This run uses the IHP SG13G2 PDK with a modified .lib file. The gates' delay, capacitance and power values were changed, so the results differ from those of the original IHP SG13G2. The other PDK files (.lef, .gds, wire RC) are unchanged.

[src/rtl/adc_ctrl_pkg.sv]
// Shared types and constants for the ADC sequencer controller: FSM state
// encoding, the response-channel map and the sequencer CSR command words.
package adc_ctrl_pkg;

    // Number of averaged channels exported to the register bank.
    localparam int NUM_CH_DEF = 5;

    // Length of the channel map below; NUM_CH must not exceed it.
    localparam int MAP_LEN = 5;

    // Sequencer response channel number for each averaged output slot.
    localparam logic [4:0] CH_MAP [0:MAP_LEN-1] = '{5'd1, 5'd2, 5'd3, 5'd4, 5'd6};

    // Sequencer CSR command words (bit0 is the run bit).
    localparam logic [31:0] CSR_RUN  = 32'd1;
    localparam logic [31:0] CSR_STOP = 32'd0;

    // Sequencer control FSM states.
    typedef enum logic [2:0] {
        ST_IDLE      = 3'd0,
        ST_START_WR  = 3'd1,
        ST_START_RD  = 3'd2,
        ST_START_CHK = 3'd3,
        ST_RUN       = 3'd4,
        ST_STOP_WR   = 3'd5
    } seq_state_t;

    // Command word for a run (1) or stop (0) write.
    function automatic logic [31:0] csr_cmd(input logic run);
        return run ? CSR_RUN : CSR_STOP;
    endfunction

endpackage

[src/rtl/adc_avg_accum.sv]
// Per-channel sample accumulators with a sweep counter. After 2^AVG_LOG2
// complete sweeps the sums are divided (truncating shift) and published as
// {4'b0, avg[11:0]} words, with a one-cycle update pulse.
module adc_avg_accum
    import adc_ctrl_pkg::*;
#(
    parameter int NUM_CH   = NUM_CH_DEF,
    parameter int AVG_LOG2 = 2
) (
    input  logic                  clk,
    input  logic                  reset,
    input  logic                  en_i,
    input  logic                  clr_i,
    input  logic                  rsp_valid_i,
    input  logic [4:0]            rsp_channel_i,
    input  logic [11:0]           rsp_data_i,
    input  logic                  rsp_eop_i,
    output logic [16*NUM_CH-1:0]  ch_data_o,
    output logic                  data_update_o
);

    // 2^AVG_LOG2 samples of 12 bits each fit exactly in ACC_W bits.
    localparam int ACC_W = 12 + AVG_LOG2;
    localparam int SW_W  = (AVG_LOG2 > 0) ? AVG_LOG2 : 1;
    localparam logic [SW_W-1:0] SWEEP_LAST = SW_W'((1 << AVG_LOG2) - 1);

    logic [SW_W-1:0] sweep_q, sweep_d;
    logic            upd_q, upd_d;
    logic            beat;
    logic            wrap;

    // Truncating divide by the sweep count, zero-extended to the bank word.
    function automatic logic [15:0] avg_trunc(input logic [ACC_W-1:0] s);
        return {4'b0000, 12'(s >> AVG_LOG2)};
    endfunction

    assign beat = en_i && rsp_valid_i;
    // The EOP beat that closes the last sweep of an averaging window.
    assign wrap = beat && rsp_eop_i && (sweep_q == SWEEP_LAST);

    // Sweep counter and update pulse next-state.
    always_comb begin
        sweep_d = sweep_q;
        upd_d   = 1'b0;
        if (clr_i) begin
            sweep_d = '0;
        end else if (wrap) begin
            sweep_d = '0;
            upd_d   = 1'b1;
        end else if (beat && rsp_eop_i) begin
            sweep_d = sweep_q + 1'b1;
        end
    end

    // Sweep counter and update pulse registers.
    always_ff @(posedge clk) begin
        if (reset) begin
            sweep_q <= '0;
            upd_q   <= 1'b0;
        end else begin
            sweep_q <= sweep_d;
            upd_q   <= upd_d;
        end
    end

    for (genvar g = 0; g < NUM_CH; g++) begin : g_ch
        logic             hit;
        logic [ACC_W-1:0] sum;
        logic [ACC_W-1:0] acc_q, acc_d;
        logic [15:0]      avg_q, avg_d;

        assign hit = rsp_valid_i && (rsp_channel_i == CH_MAP[g]);
        // Running sum including this cycle's sample, so the EOP beat counts.
        assign sum = acc_q + (hit ? ACC_W'(rsp_data_i) : ACC_W'(0));

        // Accumulate mapped samples; clear on leaving RUN or at window end.
        always_comb begin
            acc_d = acc_q;
            avg_d = avg_q;
            if (clr_i) begin
                acc_d = '0;
            end else if (wrap) begin
                acc_d = '0;
                avg_d = avg_trunc(sum);
            end else if (beat) begin
                acc_d = sum;
            end
        end

        // Accumulator is always cleared before RUN, so it needs no reset.
        always_ff @(posedge clk) begin
            acc_q <= acc_d;
        end

        // Published average holds its value until the next window completes.
        always_ff @(posedge clk) begin
            if (reset) begin
                avg_q <= '0;
            end else begin
                avg_q <= avg_d;
            end
        end

        assign ch_data_o[16*g +: 16] = avg_q;
    end

    assign data_update_o = upd_q;

endmodule

[src/rtl/adc_seq_ctrl.sv]
// ADC sequencer controller: starts the sequencer with a CSR write and
// confirms the run bit by readback (retrying up to MAX_TRIES), stops it on
// request or when end-of-packet stops arriving, and averages the response
// stream through adc_avg_accum while running.
module adc_seq_ctrl
    import adc_ctrl_pkg::*;
#(
    parameter int NUM_CH         = NUM_CH_DEF,
    parameter int AVG_LOG2       = 2,
    parameter int TIMEOUT_CYCLES = 50000,
    parameter int MAX_TRIES      = 3
) (
    input  logic                  clk_core,
    input  logic                  reset,
    input  logic                  adc_enable,
    output logic                  csr_address,
    output logic                  csr_write,
    output logic [31:0]           csr_writedata,
    output logic                  csr_read,
    input  logic [31:0]           csr_readdata,
    input  logic                  rsp_valid,
    input  logic [4:0]            rsp_channel,
    input  logic [11:0]           rsp_data,
    input  logic                  rsp_eop,
    output logic [16*NUM_CH-1:0]  ch_data,
    output logic                  data_update,
    output logic                  running,
    output logic                  fault
);

    localparam int WD_W  = $clog2(TIMEOUT_CYCLES + 1);
    localparam int TRY_W = $clog2(MAX_TRIES + 1);

    seq_state_t       state_q, state_d;
    logic [TRY_W-1:0] try_q, try_d;
    logic [WD_W-1:0]  wdog_q, wdog_d;
    logic             fault_q, fault_d;
    logic             eop_beat;
    logic             wd_expire;
    logic             in_run;
    logic             unused_rd;

    // Only the run bit of the readback carries meaning.
    assign unused_rd = ^csr_readdata[31:1];

    assign eop_beat  = rsp_valid && rsp_eop;
    // An EOP in the expiry cycle rescues the run.
    assign wd_expire = (wdog_q == WD_W'(TIMEOUT_CYCLES - 1)) && !eop_beat;
    assign in_run    = (state_q == ST_RUN);

    // State, retry counter, watchdog and sticky fault registers.
    always_ff @(posedge clk_core) begin
        if (reset) begin
            state_q <= ST_IDLE;
            try_q   <= '0;
            wdog_q  <= '0;
            fault_q <= 1'b0;
        end else begin
            state_q <= state_d;
            try_q   <= try_d;
            wdog_q  <= wdog_d;
            fault_q <= fault_d;
        end
    end

    // Next-state logic: start handshake, retry, run supervision and stop.
    always_comb begin
        state_d = state_q;
        try_d   = try_q;
        wdog_d  = '0;
        fault_d = fault_q;
        unique case (state_q)
            ST_IDLE: begin
                if (adc_enable) begin
                    state_d = ST_START_WR;
                    try_d   = TRY_W'(1);
                end else begin
                    fault_d = 1'b0;
                end
            end
            ST_START_WR:  state_d = ST_START_RD;
            ST_START_RD:  state_d = ST_START_CHK;
            ST_START_CHK: begin
                if (csr_readdata[0]) begin
                    state_d = ST_RUN;
                end else if (try_q < TRY_W'(MAX_TRIES)) begin
                    state_d = ST_START_WR;
                    try_d   = try_q + 1'b1;
                end else begin
                    fault_d = 1'b1;
                    state_d = ST_STOP_WR;
                end
            end
            ST_RUN: begin
                wdog_d = eop_beat ? '0 : wdog_q + 1'b1;
                if (wd_expire) begin
                    fault_d = 1'b1;
                end
                if (!adc_enable || wd_expire) begin
                    state_d = ST_STOP_WR;
                end
            end
            ST_STOP_WR:   state_d = ST_IDLE;
            default:      state_d = ST_IDLE;
        endcase
    end

    // Moore output decode from the registered state.
    always_comb begin
        csr_write     = 1'b0;
        csr_writedata = CSR_STOP;
        csr_read      = 1'b0;
        running       = 1'b0;
        unique case (state_q)
            ST_START_WR: begin
                csr_write     = 1'b1;
                csr_writedata = csr_cmd(1'b1);
            end
            ST_STOP_WR: begin
                csr_write     = 1'b1;
                csr_writedata = csr_cmd(1'b0);
            end
            ST_START_RD:  csr_read = 1'b1;
            ST_RUN:       running  = 1'b1;
            default:      ;
        endcase
    end

    assign csr_address = 1'b0;
    assign fault       = fault_q;

    adc_avg_accum #(
        .NUM_CH   (NUM_CH),
        .AVG_LOG2 (AVG_LOG2)
    ) u_accum (
        .clk           (clk_core),
        .reset         (reset),
        .en_i          (in_run),
        .clr_i         (!in_run),
        .rsp_valid_i   (rsp_valid),
        .rsp_channel_i (rsp_channel),
        .rsp_data_i    (rsp_data),
        .rsp_eop_i     (rsp_eop),
        .ch_data_o     (ch_data),
        .data_update_o (data_update)
    );

endmodule

[config.mk]
export PLATFORM = ihp-sg13g2
export DESIGN_NAME = adc_seq_ctrl
export DESIGN_NICKNAME = d
export VERILOG_FILES = /design/src/rtl/adc_ctrl_pkg.sv /design/src/rtl/adc_avg_accum.sv /design/src/rtl/adc_seq_ctrl.sv
export SDC_FILE = /design/constraint.sdc
export NUM_CORES = 1
export LEC_CHECK = 0
export CORE_MARGIN = 24
export CORE_UTILIZATION = 55
export CTS_CLUSTER_DIAMETER = 40
export CTS_CLUSTER_SIZE = 8
export DETAILED_ROUTE_END_ITERATION = 6
export DONT_BUFFER_PORTS = 1
export LIB_FILES = /design/modified/sg13g2_stdcell_typ_1p20V_25C.lib
export PLACE_DENSITY = 0.76
export SYNTH_ARGS = -nofsm -noshare
export SYNTH_HDL_FRONTEND = slang
export SYNTH_HIERARCHICAL = 1
export SYNTH_SLANG_ARGS = --single-unit
[constraint.sdc]
create_clock -name clk_core -period 3.9 [get_ports clk_core]
set_input_delay 0.39 -clock clk_core [delete_from_list [all_inputs] [get_ports clk_core]]
set_output_delay 0.39 -clock clk_core [all_outputs]
set_load 0.1 [all_outputs]
[ihp-sg13g2_excerpts/config.mk]
# Some lines of ihp-sg13g2/config.mk
# A value set with ?= is a default, which the design's own settings replace.
export DONT_USE_CELLS += \
sg13g2_lgcp_1 \
sg13g2_sighold \
sg13g2_slgcp_1 \
sg13g2_dfrbp_2
export CORE_MARGIN ?= 17.5
export PLACE_DENSITY ?= 0.65
export MIN_ROUTING_LAYER    ?= Metal2
export MAX_ROUTING_LAYER    ?= Metal5
[ihp-sg13g2_excerpts/tech.lef]
# Some lines of ihp-sg13g2/lef/sg13g2_tech.lef
LAYER Metal1
  TYPE ROUTING ;
  DIRECTION HORIZONTAL ;
  PITCH 0.42 ;
  WIDTH 0.16 ;
END Metal1
LAYER Metal2
  TYPE ROUTING ;
  DIRECTION VERTICAL ;
  PITCH 0.48 ;
  WIDTH 0.20 ;
END Metal2
LAYER Metal3
  TYPE ROUTING ;
  DIRECTION HORIZONTAL ;
  PITCH 0.42 ;
  WIDTH 0.20 ;
END Metal3
LAYER Metal4
  TYPE ROUTING ;
  DIRECTION VERTICAL ;
  PITCH 0.48 ;
  WIDTH 0.20 ;
END Metal4
LAYER Metal5
  TYPE ROUTING ;
  DIRECTION HORIZONTAL ;
  PITCH 0.42 ;
  WIDTH 0.20 ;
END Metal5
# Some lines of ihp-sg13g2/lef/sg13g2_stdcell.lef
SITE CoreSite
  CLASS CORE ;
  SIZE 0.48 BY 3.78 ;
END CoreSite
[ihp-sg13g2_excerpts/setRC.tcl]
# Some lines of ihp-sg13g2/setRC.tcl
# Resistance in kohm and capacitance in pF, per um of wire. Final timing uses extracted values instead.
set_layer_rc -layer Metal2 -resistance 2.53519E-03 -capacitance 1.69121E-04
set_layer_rc -layer Metal3 -resistance 1.54329E-03 -capacitance 1.82832E-04
set_layer_rc -layer Metal4 -resistance 6.31424E-04 -capacitance 1.66454E-04
set_layer_rc -layer Metal5 -resistance 6.84051E-04 -capacitance 8.57431E-05
set_wire_rc -signal -resistance 2.07259E-03 -capacitance 1.73072E-04
set_wire_rc -clock -resistance 2.48603E-03 -capacitance 1.44812E-04
[ihp-sg13g2_excerpts/modified/cells.lib]
/* Modified .lib (not the original IHP SG13G2 values) */
/* Excerpt of the modified library that the flow read. It holds, for a selection of cell families,
   the type with the most total area after synthesis of the first run. Some cells of the worst setup
   path after layout of the first run are included. Some of that path's arcs have their delay table,
   with only the index points near the path's slews and loads. Of an arc's conditions, only those
   that set its delay on the path are kept. Further tables are examples, with their first few index
   points only. Other cells, attributes and tables are omitted. */
/* /design/modified/sg13g2_stdcell_typ_1p20V_25C.lib (modified) */
library (sg13g2_stdcell_typ_1p20V_25C) {
  delay_model : table_lookup;
  capacitive_load_unit (1,pf);
  leakage_power_unit : "1pW";
  time_unit : "1ns";
  voltage_unit : "1V";
  nom_voltage : 1.2;
  power_lut_template (POWER_7x7ds1) {
    variable_1 : input_transition_time;
    variable_2 : total_output_net_capacitance;
  }
  lu_table_template (TIMING_DELAY_7x7ds1) {
    variable_1 : input_net_transition;
    variable_2 : total_output_net_capacitance;
  }
  power_lut_template (passive_POWER_7x1ds1) {
    variable_1 : input_transition_time;
  }
  cell (sg13g2_a21o_1) {
    area : 12.7008;
    pin (X) {
      direction : "output";
      function : "((A1*A2)+B1)";
      max_capacitance : 0.3;
      timing () {
        related_pin : "A2";
        timing_sense : positive_unate;
        timing_type : combinational;
        when : "!B1";
        cell_fall (TIMING_DELAY_7x7ds1) {
          index_1 ("0.0186, 0.0966, 0.174");
          index_2 ("0.001, 0.0234, 0.039");
          values ( \
            "0.101559, 0.166683, 0.203225", \
            "0.133122, 0.198911, 0.235391", \
            "0.155089, 0.222268, 0.259047" \
          );
        }
      }
    }
    pin (A1) {
      direction : "input";
      capacitance : 0.00214689;
    }
    pin (A2) {
      direction : "input";
      capacitance : 0.0022178;
    }
    pin (B1) {
      direction : "input";
      capacitance : 0.00207899;
    }
  }
  cell (sg13g2_a21oi_1) {
    area : 9.072;
    cell_leakage_power : 80.1339;
    pin (Y) {
      direction : "output";
      function : "!((A1*A2)+B1)";
      max_capacitance : 0.3;
    }
    pin (A1) {
      direction : "input";
      capacitance : 0.002381;
    }
    pin (A2) {
      direction : "input";
      capacitance : 0.0024091;
    }
    pin (B1) {
      direction : "input";
      capacitance : 0.00227385;
    }
  }
  cell (sg13g2_and2_1) {
    area : 9.072;
    cell_leakage_power : 107.336;
    pin (X) {
      direction : "output";
      function : "(A*B)";
      max_capacitance : 0.3;
      timing () {
        related_pin : "A";
        timing_sense : positive_unate;
        timing_type : combinational;
        cell_rise (TIMING_DELAY_7x7ds1) {
          index_1 ("0.0186, 0.0966, 0.174");
          index_2 ("0.001, 0.0234, 0.039");
          values ( \
            "0.0609937, 0.124275, 0.164482", \
            "0.0906082, 0.154785, 0.194922", \
            "0.110042, 0.174979, 0.215324" \
          );
        }
      }
    }
    pin (A) {
      direction : "input";
      capacitance : 0.00254256;
    }
    pin (B) {
      direction : "input";
      capacitance : 0.00253612;
    }
  }
  cell (sg13g2_buf_1) {
    area : 7.2576;
    cell_leakage_power : 40.8173;
    pin (X) {
      direction : "output";
      function : "A";
      max_capacitance : 0.3;
      timing () {
        related_pin : "A";
        timing_sense : positive_unate;
        timing_type : combinational;
        cell_rise (TIMING_DELAY_7x7ds1) {
          index_1 ("0.0186, 0.0966");
          index_2 ("0.001, 0.0234, 0.039");
          values ( \
            "0.0382697, 0.0887925, 0.122346", \
            "0.0638902, 0.114906, 0.148514" \
          );
        }
      }
    }
    pin (A) {
      direction : "input";
      capacitance : 0.00239919;
    }
  }
  cell (sg13g2_dfrbpq_1) {
    area : 48.9888;
    cell_leakage_power : 199.101;
    pin (Q) {
      direction : "output";
      function : "IQ";
      max_capacitance : 0.3;
      timing () {
        related_pin : "CLK";
        timing_sense : non_unate;
        timing_type : rising_edge;
        cell_rise (TIMING_DELAY_7x7ds1) {
          index_1 ("0.0186, 0.0966, 0.174");
          index_2 ("0.001, 0.0234");
          values ( \
            "0.148496, 0.210478", \
            "0.184189, 0.246717", \
            "0.208574, 0.270987" \
          );
        }
      }
    }
    pin (CLK) {
      direction : "input";
      capacitance : 0.00224344;
      internal_power () {
        rise_power (passive_POWER_7x1ds1) {
          index_1 ("0.0186, 0.0966, 0.174");
          values ( \
            "0.0131457, 0.012686, 0.0127174" \
          );
        }
      }
    }
    pin (D) {
      direction : "input";
      capacitance : 0.00114989;
    }
    pin (RESET_B) {
      direction : "input";
      capacitance : 0.00412019;
    }
    ff (IQ,IQN) {
      clear : "RESET_B'";
      clocked_on : "CLK";
      next_state : "D";
    }
  }
  cell (sg13g2_inv_1) {
    area : 5.4432;
    cell_leakage_power : 35.9118;
    pin (Y) {
      direction : "output";
      function : "!(A)";
      max_capacitance : 0.3;
      timing () {
        related_pin : "A";
        timing_sense : negative_unate;
        timing_type : combinational;
        cell_rise (TIMING_DELAY_7x7ds1) {
          index_1 ("0.0186, 0.0966");
          index_2 ("0.001, 0.0234, 0.039");
          values ( \
            "0.0176856, 0.0730113, 0.110198", \
            "0.0342567, 0.109546, 0.148214" \
          );
        }
      }
    }
    pin (A) {
      direction : "input";
      capacitance : 0.00223661;
    }
  }
  cell (sg13g2_mux2_1) {
    area : 18.144;
    cell_leakage_power : 135.486;
    pin (X) {
      direction : "output";
      function : "(!S*A0)+(S*A1)";
      max_capacitance : 0.3;
      timing () {
        related_pin : "S";
        timing_sense : positive_unate;
        timing_type : combinational;
        when : "(!A0 * A1)";
        cell_fall (TIMING_DELAY_7x7ds1) {
          index_1 ("0.0186, 0.0966, 0.174");
          index_2 ("0.001, 0.0234");
          values ( \
            "0.0671032, 0.107944", \
            "0.0860064, 0.126988", \
            "0.0996266, 0.141442" \
          );
        }
      }
    }
    pin (A0) {
      direction : "input";
      capacitance : 0.00205761;
    }
    pin (A1) {
      direction : "input";
      capacitance : 0.00213461;
    }
    pin (S) {
      direction : "input";
      capacitance : 0.00373723;
    }
  }
  cell (sg13g2_nand2_1) {
    area : 7.2576;
    cell_leakage_power : 33.3107;
    pin (Y) {
      direction : "output";
      function : "!(A*B)";
      max_capacitance : 0.3;
    }
    pin (A) {
      direction : "input";
      capacitance : 0.00236646;
    }
    pin (B) {
      direction : "input";
      capacitance : 0.00244206;
    }
  }
  cell (sg13g2_nand4_1) {
    area : 10.8864;
    pin (Y) {
      direction : "output";
      function : "!(A*B*C*D)";
      max_capacitance : 0.3;
      timing () {
        related_pin : "B";
        timing_sense : negative_unate;
        timing_type : combinational;
        cell_fall (TIMING_DELAY_7x7ds1) {
          index_1 ("0.0966, 0.174, 0.3294");
          index_2 ("0.001, 0.0234, 0.039");
          values ( \
            "0.0718573, 0.208106, 0.299078", \
            "0.0854966, 0.23058, 0.32222", \
            "0.105204, 0.271453, 0.366918" \
          );
        }
      }
    }
    pin (A) {
      direction : "input";
      capacitance : 0.00235424;
    }
    pin (B) {
      direction : "input";
      capacitance : 0.00246848;
    }
    pin (C) {
      direction : "input";
      capacitance : 0.00248384;
    }
    pin (D) {
      direction : "input";
      capacitance : 0.00245946;
    }
  }
  cell (sg13g2_nor2_1) {
    area : 7.2576;
    cell_leakage_power : 63.0219;
    pin (Y) {
      direction : "output";
      function : "!(A+B)";
      max_capacitance : 0.3;
      timing () {
        related_pin : "A";
        timing_sense : negative_unate;
        timing_type : combinational;
        cell_rise (TIMING_DELAY_7x7ds1) {
          index_1 ("0.0186, 0.0966, 0.174");
          index_2 ("0.001, 0.0234, 0.039");
          values ( \
            "0.0247493, 0.102021, 0.154991", \
            "0.0387103, 0.120384, 0.173531", \
            "0.0462961, 0.136406, 0.190231" \
          );
        }
      }
      internal_power () {
        related_pin : "B";
        rise_power (POWER_7x7ds1) {
          index_1 ("0.0186, 0.0966, 0.174");
          index_2 ("0.001, 0.0234");
          values ( \
            "0.00300584, 0.00356805", \
            "0.00289359, 0.00322721", \
            "0.00310094, 0.00319745" \
          );
        }
      }
    }
    pin (A) {
      direction : "input";
      capacitance : 0.00316231;
    }
    pin (B) {
      direction : "input";
      capacitance : 0.00303582;
    }
  }
  cell (sg13g2_o21ai_1) {
    area : 9.072;
    cell_leakage_power : 54.4552;
    pin (Y) {
      direction : "output";
      function : "!((A1+A2)*B1)";
      max_capacitance : 0.3;
      timing () {
        related_pin : "A2";
        timing_sense : negative_unate;
        timing_type : combinational;
        cell_rise (TIMING_DELAY_7x7ds1) {
          index_1 ("0.0186, 0.0966, 0.174");
          index_2 ("0.001, 0.0234, 0.039, 0.0648");
          values ( \
            "0.0608232, 0.225019, 0.336685, 0.521152", \
            "0.0914133, 0.262072, 0.374105, 0.558694", \
            "0.112884, 0.298267, 0.410755, 0.595385" \
          );
        }
      }
    }
    pin (A1) {
      direction : "input";
      capacitance : 0.00266352;
    }
    pin (A2) {
      direction : "input";
      capacitance : 0.00263907;
    }
    pin (B1) {
      direction : "input";
      capacitance : 0.00253561;
    }
  }
  cell (sg13g2_or3_1) {
    area : 12.7008;
    cell_leakage_power : 62.1807;
    pin (X) {
      direction : "output";
      function : "(A+B+C)";
      max_capacitance : 0.3;
      timing () {
        related_pin : "A";
        timing_sense : positive_unate;
        timing_type : combinational;
        cell_rise (TIMING_DELAY_7x7ds1) {
          index_1 ("0.0186, 0.0966, 0.174");
          index_2 ("0.001, 0.0234");
          values ( \
            "0.0367971, 0.0753523", \
            "0.0601019, 0.0988819", \
            "0.0759462, 0.115349" \
          );
        }
      }
    }
    pin (A) {
      direction : "input";
      capacitance : 0.00225698;
    }
    pin (B) {
      direction : "input";
      capacitance : 0.00219904;
    }
    pin (C) {
      direction : "input";
      capacitance : 0.00209068;
    }
  }
  cell (sg13g2_tiehi) {
    area : 7.2576;
    cell_leakage_power : 23.8071;
    pin (L_HI) {
      direction : "output";
      function : "1";
    }
  }
  cell (sg13g2_xnor2_1) {
    area : 14.5152;
    cell_leakage_power : 103.227;
    pin (Y) {
      direction : "output";
      function : "!(A^B)";
      max_capacitance : 0.3;
      timing () {
        related_pin : "A";
        timing_sense : non_unate;
        timing_type : combinational;
        cell_rise (TIMING_DELAY_7x7ds1) {
          index_1 ("0.0186, 0.0966");
          index_2 ("0.001, 0.0234, 0.039");
          values ( \
            "0.0462367, 0.158453, 0.234895", \
            "0.0696471, 0.185796, 0.262547" \
          );
        }
      }
      internal_power () {
        related_pin : "B";
        rise_power (POWER_7x7ds1) {
          index_1 ("0.0186, 0.0966, 0.174");
          index_2 ("0.001, 0.0234, 0.039");
          values ( \
            "0.0140797, 0.0140212, 0.0137018", \
            "0.0134829, 0.013762, 0.0136942", \
            "0.0134928, 0.0137866, 0.0136893" \
          );
        }
      }
    }
    pin (A) {
      direction : "input";
      capacitance : 0.00460987;
    }
    pin (B) {
      direction : "input";
      capacitance : 0.00417241;
    }
  }
}
The following results are with the modified .lib, not the original.
The excerpt's cells in the synthesized netlist of the first run
instances and area
  cell              number  area (um2)
  dfrbpq_1          155     7593.3
  nor2_1            230     1669.2
  xnor2_1           102     1480.6
  buf_1             154     1117.7
  nand2_1           100     725.8
  a21oi_1           79      716.7
  o21ai_1           79      716.7
  and2_1            32      290.3
  a21o_1            21      266.7
  nand4_1           19      206.8
  or3_1             16      203.2
  inv_1             32      174.2
  mux2_1            8       145.2
  tiehi             2       14.5
  other types (25)  342     3838.6
  total             1371    19159.4

Cell delays on the worst setup path of the routed design of the first run
Extracted parasitics: loads include the wires, and delays are computed at the effective capacitance, not at the whole load.

start of the path
  kind = register to register
  launch clock arrival = 0.2793 ns

arcs
  cell      timing arc  edge in and out  input wire delay (ns)  input transition (ns)  load capacitance (pF)  cell delay (ns)
  dfrbpq_1  CLK to Q    rise to rise     0.0000                 0.0181                 0.0133                 0.1822
  a22oi_1   A1 to Y     rise to fall     0.0001                 0.0595                 0.0080                 0.0934
  o21ai_1   A2 to Y     fall to rise     0.0001                 0.0758                 0.0246                 0.2602
  a21oi_2   A1 to Y     rise to fall     0.0004                 0.2775                 0.0140                 0.1414
  a221oi_1  A1 to Y     fall to rise     0.0001                 0.0984                 0.0268                 0.3721
  a21oi_1   A1 to Y     rise to fall     0.0005                 0.3905                 0.0066                 0.1632
  o21ai_1   A1 to Y     fall to rise     0.0001                 0.1158                 0.0141                 0.2030
  nand4_1   B to Y      rise to fall     0.0003                 0.1827                 0.0177                 0.1954
  mux2_1    S to X      fall to fall     0.0003                 0.1716                 0.0097                 0.1154
  a21o_1    A2 to X     fall to fall     0.0001                 0.0329                 0.0029                 0.1128
  a21o_1    A2 to X     fall to fall     0.0000                 0.0278                 0.0039                 0.1137
  a21oi_1   A2 to Y     fall to rise     0.0000                 0.0310                 0.0024                 0.0682

at the end point
  data arrival time = 2.3022 ns
  required time = 4.0649 ns
  setup slack = 1.7627 ns

The following results are with the modified .lib, not the original.
==> results_dict.tcl, run 1 <==
set metrics [dict create \
    area_growth_syn_to_layout_pct 11.2 \
    critical_path_class "reg -> reg" \
    synth.largest_area_cell "dfrbpq_1" \
    ctsRootBufferMaster "buf_8" \
    worst_slew_pin_slew_ns 0.520 \
    multi_input_area_sq_mm 0.0101 \
    dieWidth_um 235 \
    fill_cells 1767 \
    rows 48 \
    synth_area_leaders "dfrbpq_1 (40%), nor2_1 (8.7%), xnor2_1 (7.7%)" \
    max-slew-margin-rel 0.792 \
    grt_overflow 0 \
    cts_num_sinks 155 \
    period_needed_ns 2.14 \
    grt_usage 0.0900 \
    core_area_sq_mm 0.0338 \
    ctsResizeCount 0 \
    wl_metal2_um 19900 \
    drc_errors 0 \
    yosysUniqueCellTypes 39 \
    violations "max-fanout violations" \
    grt_max_degree 56 \
    cts_buffers 49 \
    hpwl_um 29000 \
    antenna_found_initial 0 \
    wirelength_um 37300 \
    power.leakage_uw 0.377 \
    place.gp.congestion 0.545 \
    rsz0062_at_grt "false" \
    tapCellCount 0 \
    mostFrequentLayoutCell "nor2_1" \
    synth_cells 1371 \
    floorplan.initialDensity 0.567 \
    final_cell_mix "nor2_1 (230), dfrbpq_1 (155), tiehi (155)" \
    drv_slew 0 \
    synth-warning-count 4 \
    vias_per_cell 6.00 \
    htreeDepth 5 \
    drt_iter0_drc 568 \
    cts_tree "done" \
    drv_fanout 1 \
    synth_top_area_frac 0.396 \
    clk_latency_ns 0.28 \
    port_buffers 0 \
    timing.final.crit_share 0.548 \
    placed_cell_area_sq_mm 0.0198 \
    power_density_mw_per_mm2 236 \
    endpoint_kind "flip-flop" \
    post-cts-setup-buffers 0 \
    fin_area_sq_mm 0.0213 \
    cts_hold_buf 0 \
    pin_count 172 \
    final-seq-area_sq_mm 0.00759 \
    die_h_um 235 \
    grt_pass1_wl_um 58800 \
    hold_ws_ns 0.158 \
    fin_setup_tns_ns 0 \
    yosysSeqAreaShare 0.396 \
    skew_ns 0.00586 \
    antenna-diode-count 0 \
    synth.avg_cell_area_sq_um 14.0 \
    syn_area_sq_mm 0.0192 \
    hold_class "in -> reg" \
    hold_viol_final 0 \
    grt_pass1_vias 8898 \
    nets 1570 \
    drtPass1Iterations 5 \
    ir_drop_mv 7.04 \
    setup_viol 0 \
    critPathLaunchType "flip-flop" \
    maxCapViolations 0 \
    crit_arrival_ns 2.30 \
    antenna_left 0 \
    rrSetupSlack_ns 1.76 \
    drive_gt1_frac 0.0395 \
    path_clk_slew_ns 0.02 \
    clock_path_buffers 3 \
    metal3_length_um 15700 \
    run_status "complete, but fails checks" \
    critPathRequiredTime_ns 4.06 \
    routedWlPerCell_um 24.6 \
    metal4WireLength_um 1720 \
    via_count 9108 \
    critPathMaxFanout 6 \
    max_freq_ghz 0.468 \
    synth.ff_latch_count 155 \
    dieArea_sq_mm 0.0551 \
    highest_layer "Metal5" \
]
==> kinds of logic (layout without fill, tap and decap cells) <==
family / count (synthesis) / in the layout / share of synthesized area
and+or+nand+nor: 626 / 626 / 0.281
buffers and inverters: 198 / 143 / 0.0763
AOI/OAI and AO/OA: 218 / 218 / 0.115
other: 4 / 207 / 0.00152
xor gates and xnor gates: 162 / 162 / 0.123
muxes: 8 / 8 / 0.00758
DFF: 155 / 155 / 0.396
==> final timing paths <==
path	from	end	depth (start not counted)
hold / removal	reset	state_q[2]	1
hold reg to reg	wdog_q[0]	wdog_q[0]	1
setup / recovery	u_accum/g_ch[0].acc_q[0]	u_accum/g_ch[0].avg_q[9]	11
setup reg to reg	u_accum/g_ch[0].acc_q[0]	u_accum/g_ch[0].avg_q[9]	11
==> layout make-up <==
type,instances,share of cell area
flip-flops and latches,155,0.357
inverters,32,0.00818
repair buffers,57,0.0194
tie cells,207,0.0705
multi-input cells,1014,0.473
clock buffers,54,0.0723
==> per-stage QoR <==
step	utilization	std cells	worst slack, ns	power, uW
floorplan	-	1574	2.07	2830
global placement	0.585	1465	1.73	2810
detailed placement	0.585	1465	1.64	2810
CTS	0.630	1519	1.82	5030
global route	0.630	1519	1.59	5130
finish	0.630	1519	1.76	5020
==> state kept, by name, summed over array words and instances, names as in the netlist <==
name	count
u_accum/g_ch.acc_q	70
u_accum/sweep_q	2
state_q	3
try_q	2
u_accum/g_ch.avg_q	60
fault	1
wdog_q	16
u_accum/data_update_o	1
==> Yosys cell counts (all sizes together) <==
cell type  instances
nor2             230
buf              166
dfrbpq           155
xnor2            102
nand2            101
a21oi             81
o21ai             79
nor3              77
xor2              60
nand3             46
and2              32
inv               32
a21o              22
or2               21
nor2b             20
nand2b            19
nand4             19
a221oi            18
a22oi             18
or3               16
nor4              14
and3              11
nand3b            11
mux2               8
and4               6
or4                3
tiehi              2
tielo              2
==> routing by layer <==
metal	vias up	track usage
Metal1	4710	-
Metal2	4096	0.233
Metal3	298	0.136
Metal4	4	0.00119
Metal5	-	0
==> where the power goes <==
| group | internal (uW) | switching, uW |
|---|---|---|
| clock | 1690 | 523 |
| sequential | 2580 | 8.38 |
| combinational | 43.9 | 173 |
==> critical path, cell delays in order (launching register included) <==
cell	delay, ns
dfrbpq_1	0.18
a22oi_1	0.09
o21ai_1	0.26
a21oi_2	0.14
a221oi_1	0.37
a21oi_1	0.16
o21ai_1	0.20
nand4_1	0.20
mux2_1	0.12
a21o_1	0.11
a21o_1	0.11
a21oi_1	0.07
Power figures use the tool's default switching activity.
==> inputs of run 2 (changes only) <==
Settings changed: ABC_AREA from default to 1, PLACE_DENSITY 0.76 to 0.77.
Clock period 3.9 ns to 2.2 ns, I/O delays scaled along.
The following results are with the modified .lib, not the original.
==> run 2 against run 1 <==
  * The run still ends with max-fanout violations unresolved
  * Core utilization is 2.1 points higher
  * Power is 77% higher
  * Count of clock-buffer cells in the layout stayed put
  * Critical endpoint is now u_accum/g_ch[4].avg_q[2]
==> results_dict.tcl, run 2 <==
set metrics [dict create \
    run_status "complete, but fails checks" \
    violations "max-fanout violations" \
    grt_usage 0.0895 \
    htreeDepth 5 \
    max_freq_ghz 0.621 \
    stdcell_count 1371 \
    fin_setup_tns_ns 0 \
    yosysUniqueCellTypes 30 \
    tapCellCount 0 \
    via_count 7656 \
    grt_overflow 0 \
    routedWlPerCell_um 24.5 \
    nets 1422 \
    ctsResizeCount 0 \
    slowest_stage "inv_1" \
    skew_ns 0.00504 \
    yosysSeqAreaShare 0.452 \
    endpoint_kind "flip-flop" \
    cts_buffers 49 \
    synth_top_flop_cell "dfrbpq_1" \
    crit_arrival_ns 1.76 \
    syn_area_sq_mm 0.0168 \
    drtPass1Iterations 5 \
    synth_area_leaders "dfrbpq_1 (45%), nor2_1 (7.2%), a21oi_1 (7.1%)" \
    place.gp.congestion 0.521 \
    slowest_delay_ns 0.20 \
    max-slew-margin-rel 0.793 \
    clock_path_buffers 3 \
    critPathRequiredTime_ns 2.35 \
    die_h_um 223 \
    dieArea_sq_mm 0.0496 \
    synth_cells 1144 \
    floorplan.initialDensity 0.566 \
    final_cell_mix "nor2_1 (166), dfrbpq_1 (155), tiehi (155)" \
    synth-warning-count 4 \
    critPathMaxFanout 8 \
    antenna_left 0 \
    drv_fanout 1 \
    critPathLaunchType "flip-flop" \
    hold_start "reset" \
    power.leakage_uw 0.327 \
    rsz0062_at_grt "false" \
    worst_slew_pin_slew_ns 0.519 \
    cp-startpoint "state_q[1]" \
    synth_commonest_cells "nor2_1 (166), dfrbpq_1 (155), a21oi_1 (132)" \
    antenna_found_initial 0 \
    rows 45 \
    cts_num_sinks 155 \
    area_growth_syn_to_layout_pct 15.1 \
    wirelength_um 33500 \
    drive_gt1_frac 0.112 \
    power_density_mw_per_mm2 458 \
    vias_per_cell 5.58 \
    post-cts-setup-buffers 0 \
    synth.avg_cell_area_sq_um 14.7 \
    drv_slew 0 \
    drt_iter0_drc 488 \
    synth.largest_area_cell "dfrbpq_1" \
    synth_top_area_frac 0.452 \
    crit_chain "nor2_1, inv_1, nor2_1, nand2_1, inv_1, nand2_1, inv_1, nand2_1, nor2_1, nand2_1, inv_1, buf_2, buf_2, buf_1, o21ai_1, a21oi_1" \
    cts_tree "done" \
    timing.final.crit_share 0.732 \
    critical_path_class "reg -> reg" \
    ctsRootBufferMaster "buf_8" \
    hold_viol_final 0 \
    place_inst 1316 \
    largest_reg_flops 70 \
    grt_pass1_wl_um 50900 \
    hpwl_um 26500 \
    grt_max_degree 17 \
    pin_count 172 \
    reg2reg_from "state_q[1]" \
    setup_viol 0 \
    synth.ff_latch_count 155 \
    ir_drop_mv 11.0 \
    drc_errors 0 \
    mostFrequentLayoutCell "nor2_1" \
    hold_class "in -> reg" \
    synth.most_common_cell "nor2_1" \
    period_needed_ns 1.61 \
    core_area_sq_mm 0.0297 \
    clk_latency_ns 0.28 \
    regMostFlops "u_accum/g_ch.acc_q" \
    maxCapViolations 0 \
    grt_pass1_vias 7614 \
    dieWidth_um 223 \
    port_buffers 0 \
    top_regs "u_accum/g_ch.acc_q x70, u_accum/g_ch.avg_q x60, wdog_q x16" \
    path_clk_slew_ns 0.02 \
    antenna-diode-count 0 \
]
## run 2: changes by cell type in the layout (fill, tap and decap cells not counted), sizes merged, moves of 45 or more
cell	before	now
nand2	101	38
inv	32	93
a21oi	81	132
xnor2	102	53
nor2b	20	66
o21ai	79	124
## run 2: cell families (layout without fill, tap and decap cells)
family,after synthesis,count (layout),synth area share
AOI/OAI and AO/OA,258,258,0.140
xor gates and xnor gates,84,84,0.0725
buffers and inverters,199,223,0.0940
DFF,155,155,0.452
other,4,207,0.00173
and+or+nand+nor,444,444,0.240
## run 2: path summary, 6_finish.rpt
check	end	slack, ns	cells after the start
worst min-delay path	u_accum/g_ch[1].avg_q[11]	0.03	2
worst min register to register	wdog_q[10]	0.25	2
worst max register to register	u_accum/g_ch[4].avg_q[2]	0.59	16
worst max-delay path	u_accum/g_ch[4].avg_q[2]	0.59	16
## run 2: critical path: cells and delay by family, from the launching register on
kind                   cells  cell delay [ns]
AO/OA/AOI/OAI              2             0.18
buffers and inverters      7             0.68
flip-flops                 1             0.18
AND/OR/NAND/NOR            7             0.44
## run 2: layer usage
layer   global-route usage  wire [um]  up-vias
Metal5                   0         21        -
Metal4             0.00188       1010        4
Metal3               0.145      14800      149
Metal2               0.220      17600     3431
Metal1                   -          -     4072
## run 2: power breakdown
group | internal, uW | total [uW] | switching (uW)
sequential | 4570 | 4590 | 16.2
clock | 3000 | 3930 | 927
combinational | 43.7 | 351 | 307
## run 2: timing repair
action	CTS	global route
hold endpoints to repair	8	0
endpoints found under the setup margin	0	0
hold buffers	1	0
## run 2: per-stage QoR
stage / worst slack, ns / power [uW] / hold WS (ns) / utilization / cell area, sq um
after global placement: 0.629 / 4940 / 0.235 / 0.598 / 17800
after global routing: 0.421 / 9050 / 0.0120 / 0.651 / 19300
after floorplan: 0.579 / 4950 / 0.224 / - / 18300
after detailed placement: 0.574 / 4950 / 0.242 / 0.598 / 17800
final: 0.589 / 8870 / 0.0338 / 0.651 / 19300
after CTS: 0.590 / 8880 / 0.0223 / 0.651 / 19300
## run 2: area by class of cell
cell class,instances,area (sq um)
flip-flops and latches,155,7590
tie cells,207,1500
clock buffers,54,1540
fillers,1459,10400
multi-input cells,786,7600
inverters,93,533
repair buffers,76,570
